--- config.mk ---
export PLATFORM = ihp-sg13g2
export DESIGN_NAME = vga_sync_gen
export DESIGN_NICKNAME = d
export VERILOG_FILES = /design/src/rtl/vga_sync_gen_pkg.sv /design/src/rtl/vga_delay_line.sv /design/src/rtl/vga_sync_gen.sv
export SDC_FILE = /design/constraint.sdc
export NUM_CORES = 1
export LEC_CHECK = 0
export BUFFER_PORTS_ARGS = -buffer_cell sg13g2_buf_2
export CAP_MARGIN = 20
export CORE_MARGIN = 20
export CORE_UTILIZATION = 23
export CTS_CLUSTER_DIAMETER = 60
export DETAILED_ROUTE_END_ITERATION = 7
export SKIP_CTS_REPAIR_TIMING = 1
export SLEW_MARGIN = 20
export SYNTH_ARGS = -nofsm -noshare
export SYNTH_HDL_FRONTEND = slang
export SYNTH_HIERARCHICAL = 1
export SYNTH_SLANG_ARGS = --single-unit
export TNS_END_PERCENT = 1
--- constraint.sdc ---
create_clock -name iVGA_CLK -period 1.2 [get_ports iVGA_CLK]
set_input_delay 0.3 -clock iVGA_CLK [delete_from_list [all_inputs] [get_ports iVGA_CLK]]
set_output_delay 0.3 -clock iVGA_CLK [all_outputs]
set_load 0.01 [all_outputs]
--- src/rtl/vga_sync_gen_pkg.sv ---
// rtl/vga_sync_gen_pkg.sv - shared 640x480@60 raster constants, sync polarity and control-bit type
package vga_sync_gen_pkg;

  localparam int VGA_H_ACTIVE = 640;
  localparam int VGA_H_FP     = 16;
  localparam int VGA_H_SYNC   = 96;
  localparam int VGA_H_BP     = 48;
  localparam int VGA_V_ACTIVE = 480;
  localparam int VGA_V_FP     = 10;
  localparam int VGA_V_SYNC   = 2;
  localparam int VGA_V_BP     = 33;

  localparam int VGA_H_TOTAL = VGA_H_ACTIVE + VGA_H_FP + VGA_H_SYNC + VGA_H_BP;
  localparam int VGA_V_TOTAL = VGA_V_ACTIVE + VGA_V_FP + VGA_V_SYNC + VGA_V_BP;

  // Both syncs are negative polarity for this mode.
  localparam logic HS_ACTIVE_LVL = 1'b0;
  localparam logic VS_ACTIVE_LVL = 1'b0;

  typedef struct packed {
    logic active;
    logic hs_n;
    logic vs_n;
  } raster_ctl_t;

  localparam raster_ctl_t CTL_IDLE = '{active: 1'b0, hs_n: ~HS_ACTIVE_LVL, vs_n: ~VS_ACTIVE_LVL};

  function automatic logic in_window(input logic [9:0] cnt, input logic [9:0] lo,
                                     input logic [9:0] hi);
    return (cnt >= lo) && (cnt < hi);
  endfunction

endpackage

--- src/rtl/vga_delay_line.sv ---
// rtl/vga_delay_line.sv - resettable fixed-depth shift register for raster control bits
module vga_delay_line #(
  parameter int               DEPTH   = 2,
  parameter int               WIDTH   = 3,
  parameter logic [WIDTH-1:0] RST_VAL = '0
) (
  input  logic             clk,
  input  logic             reset_n,
  input  logic [WIDTH-1:0] din,
  output logic [WIDTH-1:0] dout
);

  logic [DEPTH-1:0][WIDTH-1:0] stage_q;
  logic [DEPTH-1:0][WIDTH-1:0] stage_d;

  always_comb begin
    stage_d    = '0;
    stage_d[0] = din;
    for (int i = 1; i < DEPTH; i++) begin
      stage_d[i] = stage_q[i-1];
    end
  end

  always_ff @(posedge clk) begin
    if (!reset_n) begin
      stage_q <= {DEPTH{RST_VAL}};
    end else begin
      stage_q <= stage_d;
    end
  end

  assign dout = stage_q[DEPTH-1];

endmodule

--- src/rtl/vga_sync_gen.sv ---
// rtl/vga_sync_gen.sv - VGA raster counters, sync/blank alignment and gated colour register
// Optional build macro: VGA_TEST_BORDER_EN forces a white ring around the active area.
module vga_sync_gen
  import vga_sync_gen_pkg::*;
#(
  parameter int PIPE_LAT = 1,
  parameter int H_ACTIVE = VGA_H_ACTIVE,
  parameter int H_FP     = VGA_H_FP,
  parameter int H_SYNC   = VGA_H_SYNC,
  parameter int H_BP     = VGA_H_BP,
  parameter int V_ACTIVE = VGA_V_ACTIVE,
  parameter int V_FP     = VGA_V_FP,
  parameter int V_SYNC   = VGA_V_SYNC,
  parameter int V_BP     = VGA_V_BP
) (
  input  logic       iVGA_CLK,
  input  logic       reset_n,
  output logic [9:0] oVGA_X,
  output logic [9:0] oVGA_Y,
  input  logic       iRed,
  input  logic       iGreen,
  input  logic       iBlue,
  output logic       oVGA_R,
  output logic       oVGA_G,
  output logic       oVGA_B,
  output logic       oVGA_HS,
  output logic       oVGA_VS,
  output logic       oVGA_BLANK_N,
  output logic       oFrame_tick
);

  localparam logic [9:0] H_ACT  = 10'(H_ACTIVE);
  localparam logic [9:0] H_SS   = 10'(H_ACTIVE + H_FP);
  localparam logic [9:0] H_SE   = 10'(H_ACTIVE + H_FP + H_SYNC);
  localparam logic [9:0] H_LAST = 10'(H_ACTIVE + H_FP + H_SYNC + H_BP - 1);
  localparam logic [9:0] V_ACT  = 10'(V_ACTIVE);
  localparam logic [9:0] V_SS   = 10'(V_ACTIVE + V_FP);
  localparam logic [9:0] V_SE   = 10'(V_ACTIVE + V_FP + V_SYNC);
  localparam logic [9:0] V_LAST = 10'(V_ACTIVE + V_FP + V_SYNC + V_BP - 1);
  localparam int         CTL_W  = $bits(raster_ctl_t);

  logic [9:0]  h_cnt_q, h_cnt_d;
  logic [9:0]  v_cnt_q, v_cnt_d;
  raster_ctl_t raw_ctl;
  raster_ctl_t pipe_ctl;
  raster_ctl_t out_ctl_q, out_ctl_d;
  logic [2:0]  rgb_q, rgb_d;
  logic        force_white;

  always_comb begin
    h_cnt_d = h_cnt_q + 10'd1;
    v_cnt_d = v_cnt_q;
    if (h_cnt_q == H_LAST) begin
      h_cnt_d = '0;
      v_cnt_d = (v_cnt_q == V_LAST) ? '0 : v_cnt_q + 10'd1;
    end
  end

  always_ff @(posedge iVGA_CLK) begin
    if (!reset_n) begin
      h_cnt_q <= '0;
      v_cnt_q <= '0;
    end else begin
      h_cnt_q <= h_cnt_d;
      v_cnt_q <= v_cnt_d;
    end
  end

  always_comb begin
    raw_ctl.active = (h_cnt_q < H_ACT) && (v_cnt_q < V_ACT);
    raw_ctl.hs_n   = in_window(h_cnt_q, H_SS, H_SE) ? HS_ACTIVE_LVL : ~HS_ACTIVE_LVL;
    raw_ctl.vs_n   = in_window(v_cnt_q, V_SS, V_SE) ? VS_ACTIVE_LVL : ~VS_ACTIVE_LVL;
  end

  // PIPE_LAT stages here line control up with the renderer colour; the output
  // register below supplies the final stage shared with the colour register.
  vga_delay_line #(
    .DEPTH  (PIPE_LAT),
    .WIDTH  (CTL_W),
    .RST_VAL(CTL_IDLE)
  ) u_ctl_dly (
    .clk    (iVGA_CLK),
    .reset_n(reset_n),
    .din    (raw_ctl),
    .dout   (pipe_ctl)
  );

`ifdef VGA_TEST_BORDER_EN
  localparam logic [9:0] H_ACT_LAST = 10'(H_ACTIVE - 1);
  localparam logic [9:0] V_ACT_LAST = 10'(V_ACTIVE - 1);

  logic raw_ring;
  logic pipe_ring;

  assign raw_ring = (h_cnt_q == '0) || (h_cnt_q == H_ACT_LAST) ||
                    (v_cnt_q == '0) || (v_cnt_q == V_ACT_LAST);

  vga_delay_line #(
    .DEPTH  (PIPE_LAT),
    .WIDTH  (1),
    .RST_VAL(1'b0)
  ) u_ring_dly (
    .clk    (iVGA_CLK),
    .reset_n(reset_n),
    .din    (raw_ring),
    .dout   (pipe_ring)
  );

  assign force_white = pipe_ring & pipe_ctl.active;
`else
  assign force_white = 1'b0;
`endif

  always_comb begin
    out_ctl_d = pipe_ctl;
    rgb_d     = {iRed, iGreen, iBlue} & {3{pipe_ctl.active}};
    if (force_white) begin
      rgb_d = 3'b111;
    end
  end

  always_ff @(posedge iVGA_CLK) begin
    if (!reset_n) begin
      out_ctl_q <= CTL_IDLE;
      rgb_q     <= '0;
    end else begin
      out_ctl_q <= out_ctl_d;
      rgb_q     <= rgb_d;
    end
  end

  assign oVGA_X       = h_cnt_q;
  assign oVGA_Y       = v_cnt_q;
  assign oVGA_R       = rgb_q[2];
  assign oVGA_G       = rgb_q[1];
  assign oVGA_B       = rgb_q[0];
  assign oVGA_HS      = out_ctl_q.hs_n;
  assign oVGA_VS      = out_ctl_q.vs_n;
  assign oVGA_BLANK_N = out_ctl_q.active;
  assign oFrame_tick  = (h_cnt_q == '0) && (v_cnt_q == V_ACT);

endmodule

==> results of run 1 <==
[flip-flops by register name, summed over array words and instances, names as in the netlist]
signal          cells
oVGA_BLANK_N        1
oVGA_HS             1
oVGA_VS             1
oVGA_X             10
oVGA_Y             10
rgb_q               3
u_ctl_dly/dout      3
[metrics by stage]
stage / total power, mW / hold slack, ns / area, um2 / worst slack (ns) / instances
2_1_floorplan: 1.351 / 0.2517 / 2714 / -0.01684 / 165
5_1_grt: 1.981 / 0.2154 / 3366 / -0.2859 / 237
3_3_place_gp: 1.377 / 0.2553 / 3170 / 0.03664 / 221
3_5_place_dp: 1.377 / 0.2676 / 3170 / -0.02742 / 221
4_1_cts: 1.936 / 0.2247 / 3346 / -0.2705 / 237
6_report: 1.916 / 0.2335 / 3366 / -0.2273 / 237
[layer usage]
metal,up-vias,global-route usage [%]
Metal4,0,0
Metal3,2,4.932
Metal1,657,-
Metal5,-,0
Metal2,433,8.768
[area by class of cell]
class | instances | area (um2)
inverters | 6 | 32.66
repair buffers | 58 | 480.8
multi-input cells | 99 | 1041
clock inverters | 3 | 16.33
fillers | 694 | 6871
flip-flops and latches | 29 | 1424
tie cells | 29 | 210.5
clock buffers | 13 | 159.7
[synth_stat cells, drive strengths merged, types with 6 or more instances]
cell type	instances	area share [%]
inv	6	1.3
nor2	21	6.1
xor2	7	4.1
nor4	8	5.2
dfrbpq	29	57
xnor2	8	4.6
nand2b	6	2.2
nand2	11	3.2
a21oi	6	2.2
and2	6	2.2
nand3	7	2.5
[power groups by stage]
stage	registers, mW	logic [mW]	clock network, mW
2_1_floorplan	1.33	0.0233	0
3_3_place_gp	1.32	0.0565	0
3_5_place_dp	1.32	0.0569	0
4_1_cts	1.31	0.0572	0.572
5_1_grt	1.31	0.0657	0.609
6_report	1.31	0.0574	0.552
[logic make-up (layout without fill, tap and decap cells)]
family                    Yosys count  after routing  synth area share [%]
AOI/OAI and AO/OA                  10             10                 3.621
xor gates and xnor gates           15             15                 8.689
buffers and inverters               8             80                 2.172
DFF                                29             29                 56.70
other                               2             29                0.5793
and+or+nand+nor                    74             74                 28.24
[critical path, stage by stage, from the launching register on]
cell and delay (ns):
dfrbpq_1 0.18, nand4_1 0.17, nor4_2 0.17, nand3b_1 0.14, nor4_2 0.13, buf_2 0.12
[worst paths after layout]
check | to | cells past startpoint | slack (ns) | startpoint
worst max-delay path | oFrame_tick | 5 | -0.23 | oVGA_Y[5]$_SDFFE_PN0P_
worst max register to register | oVGA_Y[6]$_SDFFE_PN0P_ | 5 | 0.04 | oVGA_X[3]$_SDFF_PP0_
worst min register to register | oVGA_VS$_SDFF_PN1_ | 1 | 0.28 | u_ctl_dly/dout[0]$_SDFF_PN1_
worst min-delay path | rgb_q[2]$_SDFF_PN0_ | 2 | 0.23 | iRed
[cells in the final DEF (no fill, tap or decap)]
| cell | instances |
|---|---|
| nor4_1 | 2 |
| nor3_1 | 3 |
| nand3b_1 | 2 |
| o21ai_1 | 4 |
| dfrbpq_2 | 2 |
| a21oi_1 | 6 |
| nand2_1 | 10 |
| buf_1 | 29 |
| nand2b_1 | 6 |
| buf_2 | 33 |
| or2_1 | 1 |
| dfrbpq_1 | 27 |
| and2_1 | 6 |
| xor2_1 | 7 |
| nor2b_1 | 1 |
| buf_4 | 9 |
| xnor2_1 | 8 |
| nor2_1 | 21 |
| nand4_1 | 4 |
| or4_1 | 4 |
| nand3_1 | 7 |
| inv_1 | 9 |
| nor4_2 | 6 |
| nand2_2 | 1 |
| tiehi | 29 |
==> results.md, run 1 <==
- Status: complete, but fails checks
- Failing checks: setup timing
- Slew @ Worst Pin: 0.1950 ns
- CP Launch Type: flop
- Setup violations, final: 1
- Via Count: 1,092
- Vias in the first global route: 1,176
- Initial antenna violation count: 0
- Tcrit/Tclk final: 118.9%
- Worst-skew pair later-pin latency: 0.22 ns
- Share of layout cells above drive strength 1: 21.52%
- CTS max path bufs: 2
- Hold Path Class: input pin to flop
- Clock power frac: 28.8%
- Crit path required time: 0.90 ns
- Critical path class: flop to output port
- Area Overhead vs Synth: 34.32%
- Max Transition Viols Final: 0
- Syn Inst Count: 138
- Area of the die: 0.02084 mm2
- Setup ws final: -0.2273 ns
- Cell internal pwr: 1.643 mW
- Total grt overflow: 0
- Layout Nets: 237
- First-pass GRT wire length: 7488 um
- CTS root buf: buf_4
- Clk sinks: 29
- Starting Density: 24.48%
- Port bufs: 31
- Peak VDD IR: 3.691 mV
- ANT nets after route: 0
- Max-fanout violation count: 0
- Worst slew margin: 92.22%
- Netlist Area Pre-Place: 0.002506 mm2
- Post-layout min period: 1.427 ns
- Reg power frac: 68.2%
- Mapped Avg Cell Area: 18.16 um2
- Metal3 Wirelength: 1950 um
- Setup Total Neg Slack: -0.2273 ns
- Rows: 26
- PwrDens: 569.4 mW/mm2
- Synthesis-stage register bit count: 29
- RSZ-0062 raised after global routing: yes
- Final Wtd Congestion: 0.5129
- # Taps: 0
- WL Metal4: 3 um
- Highest metal used: Metal4
- WL Metal2: 2918 um
- Final HPWL DP: 3875 um
- GR Util All Layers: 3.306%
- CTS H-tree lvls: 3
- CTS tree: built
- Final hold violations: 0
- Die X: 144.4 um
- Largest net degree at the start of global routing: 9
- Logic gate share of total power: 3.0%
- Most used flip-flop cell after synthesis: dfrbpq_1
- Die Span Y: 144.4 um
- LEAKAGE: 437.8 nW
- Final Skew: 0.004597 ns
- Synth cell types: 22
- Crit. End Element: output port
- Core Area: 0.01024 mm2
- Vias per inst: 4.608
- Critical Path AT: 1.13 ns
- IO Pins: 32
- Final core occ: 32.88%
- 1st-pass router iterations: 3
- Post-detailed-route wirelength per cell: 20.56 um
- ANT cells: 0
- Max Fclk: 0.7006 GHz
- Sw frac: 14.27%
- Max-Cap Viols: 0
- Initial drt markers: 64
- Reg clk slew, reported paths: 0.04 ns
- DRC: 0
- Crit-path max FO: 2
- Routed WL: 4872 um
- TritonCTS Buffers: 9
- Yosys Warn Count: 4
- Psw: 273.4 uW
- Sequential-to-total area share from yosys stat: 56.70%
No activity file was read; power rests on OpenSTA's default activity.
==> inputs of run 2 (changes only) <==
--- a/config.mk
+++ b/config.mk
@@ -8,9 +8,10 @@
 export BUFFER_PORTS_ARGS = -buffer_cell sg13g2_buf_2
 export CAP_MARGIN = 20
 export CORE_MARGIN = 20
-export CORE_UTILIZATION = 23
+export CORE_UTILIZATION = 49
 export CTS_CLUSTER_DIAMETER = 60
 export DETAILED_ROUTE_END_ITERATION = 7
+export PLACE_DENSITY = 0.77
 export SKIP_CTS_REPAIR_TIMING = 1
 export SLEW_MARGIN = 20
 export SYNTH_ARGS = -nofsm -noshare
==> results.md, run 2 (synthesis gave the netlist of run 1 again) <==
- Power Total: 1.919 mW
- PwrDens: 570.1 mW/mm2
- Worst-skew pair later-pin latency: 0.21 ns
- Commonest non-fill, non-tap cell in the layout: buf_2
- Crit. End Element: output port
- Hold path start: iRed
- Layout Nets: 236
- ANT cells: 0
- IO Pins: 32
- CP max stage delay: 0.19 ns
- Dpl cells: 220
- Commonest non-fill, non-tap cells in the layout: buf_2 (36), tiehi (29), dfrbpq_1 (26), buf_1 (25), nor2_1 (21)
- DRC: 0
- Starting Density: 51.84%
- TritonCTS Buffers: 9
- Hold Path Class: input pin to flop
- Register area: 0.001426 mm2
- Via Count: 1,170
- RSZ-0062 raised after global routing: yes
- Max-fanout violation count: 0
- Total grt overflow: 0
- GR Util All Layers: 5.661%
- CP top delay family: simple AND/OR/NAND/NOR gates
- # Taps: 0
- Post-layout min period: 1.407 ns
- Vias in the first global route: 1,217
- CP most frequent cell: nor4_2
- Max Fclk: 0.7105 GHz
- Worst Setup SP: oVGA_Y[8]$_SDFFE_PN0P_
- Setup ws final: -0.2074 ns
- Status: complete, but fails checks
- R2R depth: 5
- First-pass GRT wire length: 7488 um
- Die X: 111.5 um
- CTS max path bufs: 2
- Hold Crit Depth: 2
- Peak VDD IR: 5.451 mV
- Critical path class: flop to output port
- Clk sinks: 29
- Final Wtd Congestion: 0.5121
- Crit-path max FO: 2
- CTS tree: built
- Max Transition Viols Final: 0
- Port bufs: 31
- Grt Metal3 use: 7.941%
- Die Span Y: 111.5 um
- Buf/Inv on CP: 1
- Share of layout cells above drive strength 1: 23.31%
- Final core occ: 69.63%
- Initial antenna violation count: 0
- Final hold violations: 0
- CTS root buf: buf_4
- Area of the die: 0.01243 mm2
- Tcrit/Tclk final: 117.3%
- Critical Path AT: 1.11 ns
- Final Skew: 0.004754 ns
- Multi-input gate area: 0.001041 mm2
- Reg clk slew, reported paths: 0.04 ns
- CP Launch Type: flop
- Metal4 GRT Util: 0%
- CTS H-tree lvls: 3
- Post-detailed-route wirelength per cell: 19.66 um
- Final HPWL DP: 3776 um
- Number of fillers in the final layout: 238
- Final cell count without fillers: 236
- Rows: 18
- Setup violations, final: 1
- Max-Cap Viols: 0
- Worst slew margin: 87.23%
- Area Overhead vs Synth: 34.32%
- Worst path depth: 5
- Worst path slowest cell: dfrbpq_1
- Vias per inst: 4.958
- Routed WL: 4640 um
- 1st-pass router iterations: 4
- Slew @ Worst Pin: 0.3202 ns
- Failing checks: setup timing
- Layer with the highest usage: Metal2
- Core Area: 0.004834 mm2
- Routing usage on Metal2: 15.75%
- Initial drt markers: 56
- Largest net degree at the start of global routing: 9
- Crit path required time: 0.90 ns
- LEAKAGE: 107.3 nW
- ANT nets after route: 0
- Critical R2R Launch: oVGA_X[0]$_SDFF_PP0_
- Crit-path cells: nand4_1 > nor4_2 > nand3b_1 > nor4_2 > buf_2
-- run 2: cell types whose count changed in the layout (fill, tap and decap cells not counted) --
cell      previous run  this run
dfrbpq_2             2         3
buf_1               29        25
buf_2               33        36
dfrbpq_1            27        26
-- run 2: layout make-up --
type,count,area share (%)
Timing Repair Buffer,57,14.23
Inverter,6,0.9704
Sequential cell,29,42.37
Multi-Input combinational cell,99,30.94
Clock buffer,13,4.744
Tie cell,29,6.253
Clock inverter,3,0.4852
-- run 2: where the power goes --
group	internal, mW	switching, mW
combinational	0.0204	0.0375
sequential	1.30	0.00296
clock	0.318	0.236
-- run 2: stage by stage --
stage / setup TNS, ns / hold WS [ns] / setup slack [ns] / area [um2]
2_1_floorplan: -0.05052 / 0.2517 / -0.01684 / 2714
3_3_place_gp: 0 / 0.2590 / 0.04614 / 3164
3_5_place_dp: 0 / 0.2640 / 0.003967 / 3164
4_1_cts: -0.2393 / 0.2214 / -0.2393 / 3340
5_1_grt: -0.3610 / 0.2122 / -0.2989 / 3366
6_report: -0.2074 / 0.2319 / -0.2074 / 3366
-- run 2: path summary, 6_finish.rpt --
| kind | endpoint | slack [ns] |
|---|---|---|
| worst max register to register | oVGA_Y[6]$_SDFFE_PN0P_ | 0.03 |
| worst max-delay path | oFrame_tick | -0.21 |
| worst min register to register | oVGA_HS$_SDFF_PN1_ | 0.27 |
| worst min-delay path | rgb_q[2]$_SDFF_PN0_ | 0.23 |
-- run 2: worst register-to-register path: stages (launching register included) --
cell and delay (ns):
dfrbpq_2 0.19, nand4_1 0.20, or4_1 0.31, nor4_2 0.19, xnor2_1 0.13, nor2_1 0.04
-- run 2: metal layers --
metal / wire length [um] / up-vias
Metal2: 2667 / 492
Metal3: 1864 / 25
Metal1: - / 653
Metal5: 0 / -
Metal4: 108 / 0
==> inputs of run 3 (changes only) <==
--- a/config.mk
+++ b/config.mk
@@ -7,7 +7,7 @@
 export LEC_CHECK = 0
 export BUFFER_PORTS_ARGS = -buffer_cell sg13g2_buf_2
 export CAP_MARGIN = 20
-export CORE_MARGIN = 20
+export CORE_MARGIN = 17
 export CORE_UTILIZATION = 49
 export CTS_CLUSTER_DIAMETER = 60
 export DETAILED_ROUTE_END_ITERATION = 7
==> results.md, run 3 (synthesis gave the netlist of run 1 again) <==
- Critical Path AT: 1.08 ns
- Port bufs: 31
- Post-layout min period: 1.379 ns
- Number of fillers in the final layout: 225
- # Taps: 0
- Area of the die: 0.01113 mm2
- DP Area: 0.003164 mm2
- Dpl cells: 220
- Total grt overflow: 0
- Share of layout cells above drive strength 1: 21.85%
- Multi-input gate area: 0.001041 mm2
- Buf/Inv on CP: 1
- R2r endpoint: oVGA_Y[6]$_SDFFE_PN0P_
- Final Wtd Congestion: 0.4818
- R2R setup slack: 0.04 ns
- Setup violations, final: 1
- Crit-path max FO: 3
- Max-fanout violation count: 0
- TritonCTS Buffers: 9
- Hold Crit Depth: 2
- Commonest non-fill, non-tap cells in the layout: buf_2 (34), buf_1 (29), tiehi (29), dfrbpq_1 (27), nor2_1 (21)
- Rows: 18
- Power Total: 1.919 mW
- Max Fclk: 0.7254 GHz
- Final cell count without fillers: 238
- Initial drt markers: 71
- Routed WL: 4608 um
- Core Area: 0.004834 mm2
- Vias in the first global route: 1,127
- 1st-pass router iterations: 4
- CP most frequent cell: nor4_2
- Design area: 0.003375 mm2
- Crit. End Element: output port
- RSZ-0062 raised after global routing: yes
- Initial antenna violation count: 0
- LEAKAGE: 108.1 nW
- Critical path class: flop to output port
- GR Util All Layers: 6.153%
- CP Launch Type: flop
- CTS H-tree lvls: 3
- R2R depth: 5
- Starting Density: 51.84%
- Layout Nets: 238
- IO Pins: 32
- Status: complete, but fails checks
- Hold EP: rgb_q[2]$_SDFF_PN0_
- Peak VDD IR: 9.789 mV
- DRC: 0
- Max Transition Viols Final: 0
- ANT nets after route: 0
- CTS tree: built
- First-pass GRT wire length: 7228 um
- Tcrit/Tclk final: 114.9%
- Worst-skew pair later-pin latency: 0.21 ns
- CTS max path bufs: 2
- Failing checks: setup timing
- WHS: 0.2398 ns
- Critical R2R Launch: oVGA_X[3]$_SDFF_PP0_
- Hold Path Class: input pin to flop
- Final Skew: 0.008225 ns
- Reg clk slew, reported paths: 0.04 ns
- ANT cells: 0
- Setup ws final: -0.1786 ns
- Vias per inst: 4.983
- Die X: 105.5 um
- Max-Cap Viols: 0
- Slew @ Worst Pin: 0.3104 ns
- CP top delay family: simple AND/OR/NAND/NOR gates
- Clk sinks: 29
- PwrDens: 568.7 mW/mm2
- Largest net degree at the start of global routing: 9
- CP max stage delay: 0.19 ns
- Die Span Y: 105.5 um
- Worst slew margin: 87.62%
- Commonest non-fill, non-tap cell in the layout: buf_2
- Crit-path cells: nand4_1 > nor4_2 > nand3b_1 > nor4_2 > buf_2
- Via Count: 1,186
- CTS root buf: buf_4
- Area Overhead vs Synth: 34.68%
- Final hold violations: 0
- Worst path slowest cell: dfrbpq_2
- Crit path required time: 0.90 ns
- Final HPWL DP: 3741 um
- Register area: 0.001424 mm2
- Hold path start: iRed
- Post-detailed-route wirelength per cell: 19.36 um
## run 3: changes by cell type in the layout (fill, tap and decap cells not counted), sizes merged
cell,before,now
buf,70,72
## run 3: area by class of cell
cell class	count	share of cell area, %
tie cells	29	6.237
multi-input cells	99	30.86
clock inverters	3	0.4839
inverters	6	0.9677
repair buffers	59	14.52
clock buffers	13	4.731
flip-flops and latches	29	42.20
## run 3: metal layers
metal | GRT usage [%] | part of all wire [%] | vias to the layer above | routed length, um
Metal1 | - | - | 661 | -
Metal3 | 8.780 | 40 | 24 | 1822
Metal4 | 0.2205 | 3.2 | 0 | 148
Metal2 | 16.62 | 57 | 501 | 2636
Metal5 | 0 | 0 | - | 0
## run 3: per-stage QoR
stage               utilization (%)  worst slack (ns)  setup TNS [ns]
floorplan                         -          -0.01684        -0.05052
global placement              65.47           0.04349               0
detailed placement            65.47           0.02910               0
CTS                           69.11           -0.2166         -0.2166
global route                  69.82           -0.2466         -0.3186
finish                        69.82           -0.1786         -0.1786
## run 3: worst max path at each step
stage,cells past startpoint,endpoint,from,slack (ns)
2_1_floorplan,6,oVGA_Y[6]$_SDFFE_PN0P_,oVGA_X[1]$_SDFF_PP0_,-0.02
3_3_place_gp,5,oFrame_tick,oVGA_Y[8]$_SDFFE_PN0P_,0.04
3_5_place_dp,5,oFrame_tick,oVGA_Y[8]$_SDFFE_PN0P_,0.03
4_1_cts,5,oFrame_tick,oVGA_Y[7]$_SDFFE_PN0P_,-0.22
5_1_grt,5,oFrame_tick,oVGA_Y[5]$_SDFFE_PN0P_,-0.25
6_report,5,oFrame_tick,oVGA_Y[5]$_SDFFE_PN0P_,-0.18
## run 3: power by group
part | switching [mW] | internal, mW
Clock | 0.236 | 0.318
Sequential | 0.00317 | 1.30
Combinational | 0.0373 | 0.0204
## run 3: worst register-to-register path: stages (launching register included)
cell and delay, ns:
dfrbpq_1 0.18, nand4_1 0.19, or4_1 0.30, nor4_2 0.19, xnor2_1 0.14, nor2_1 0.05
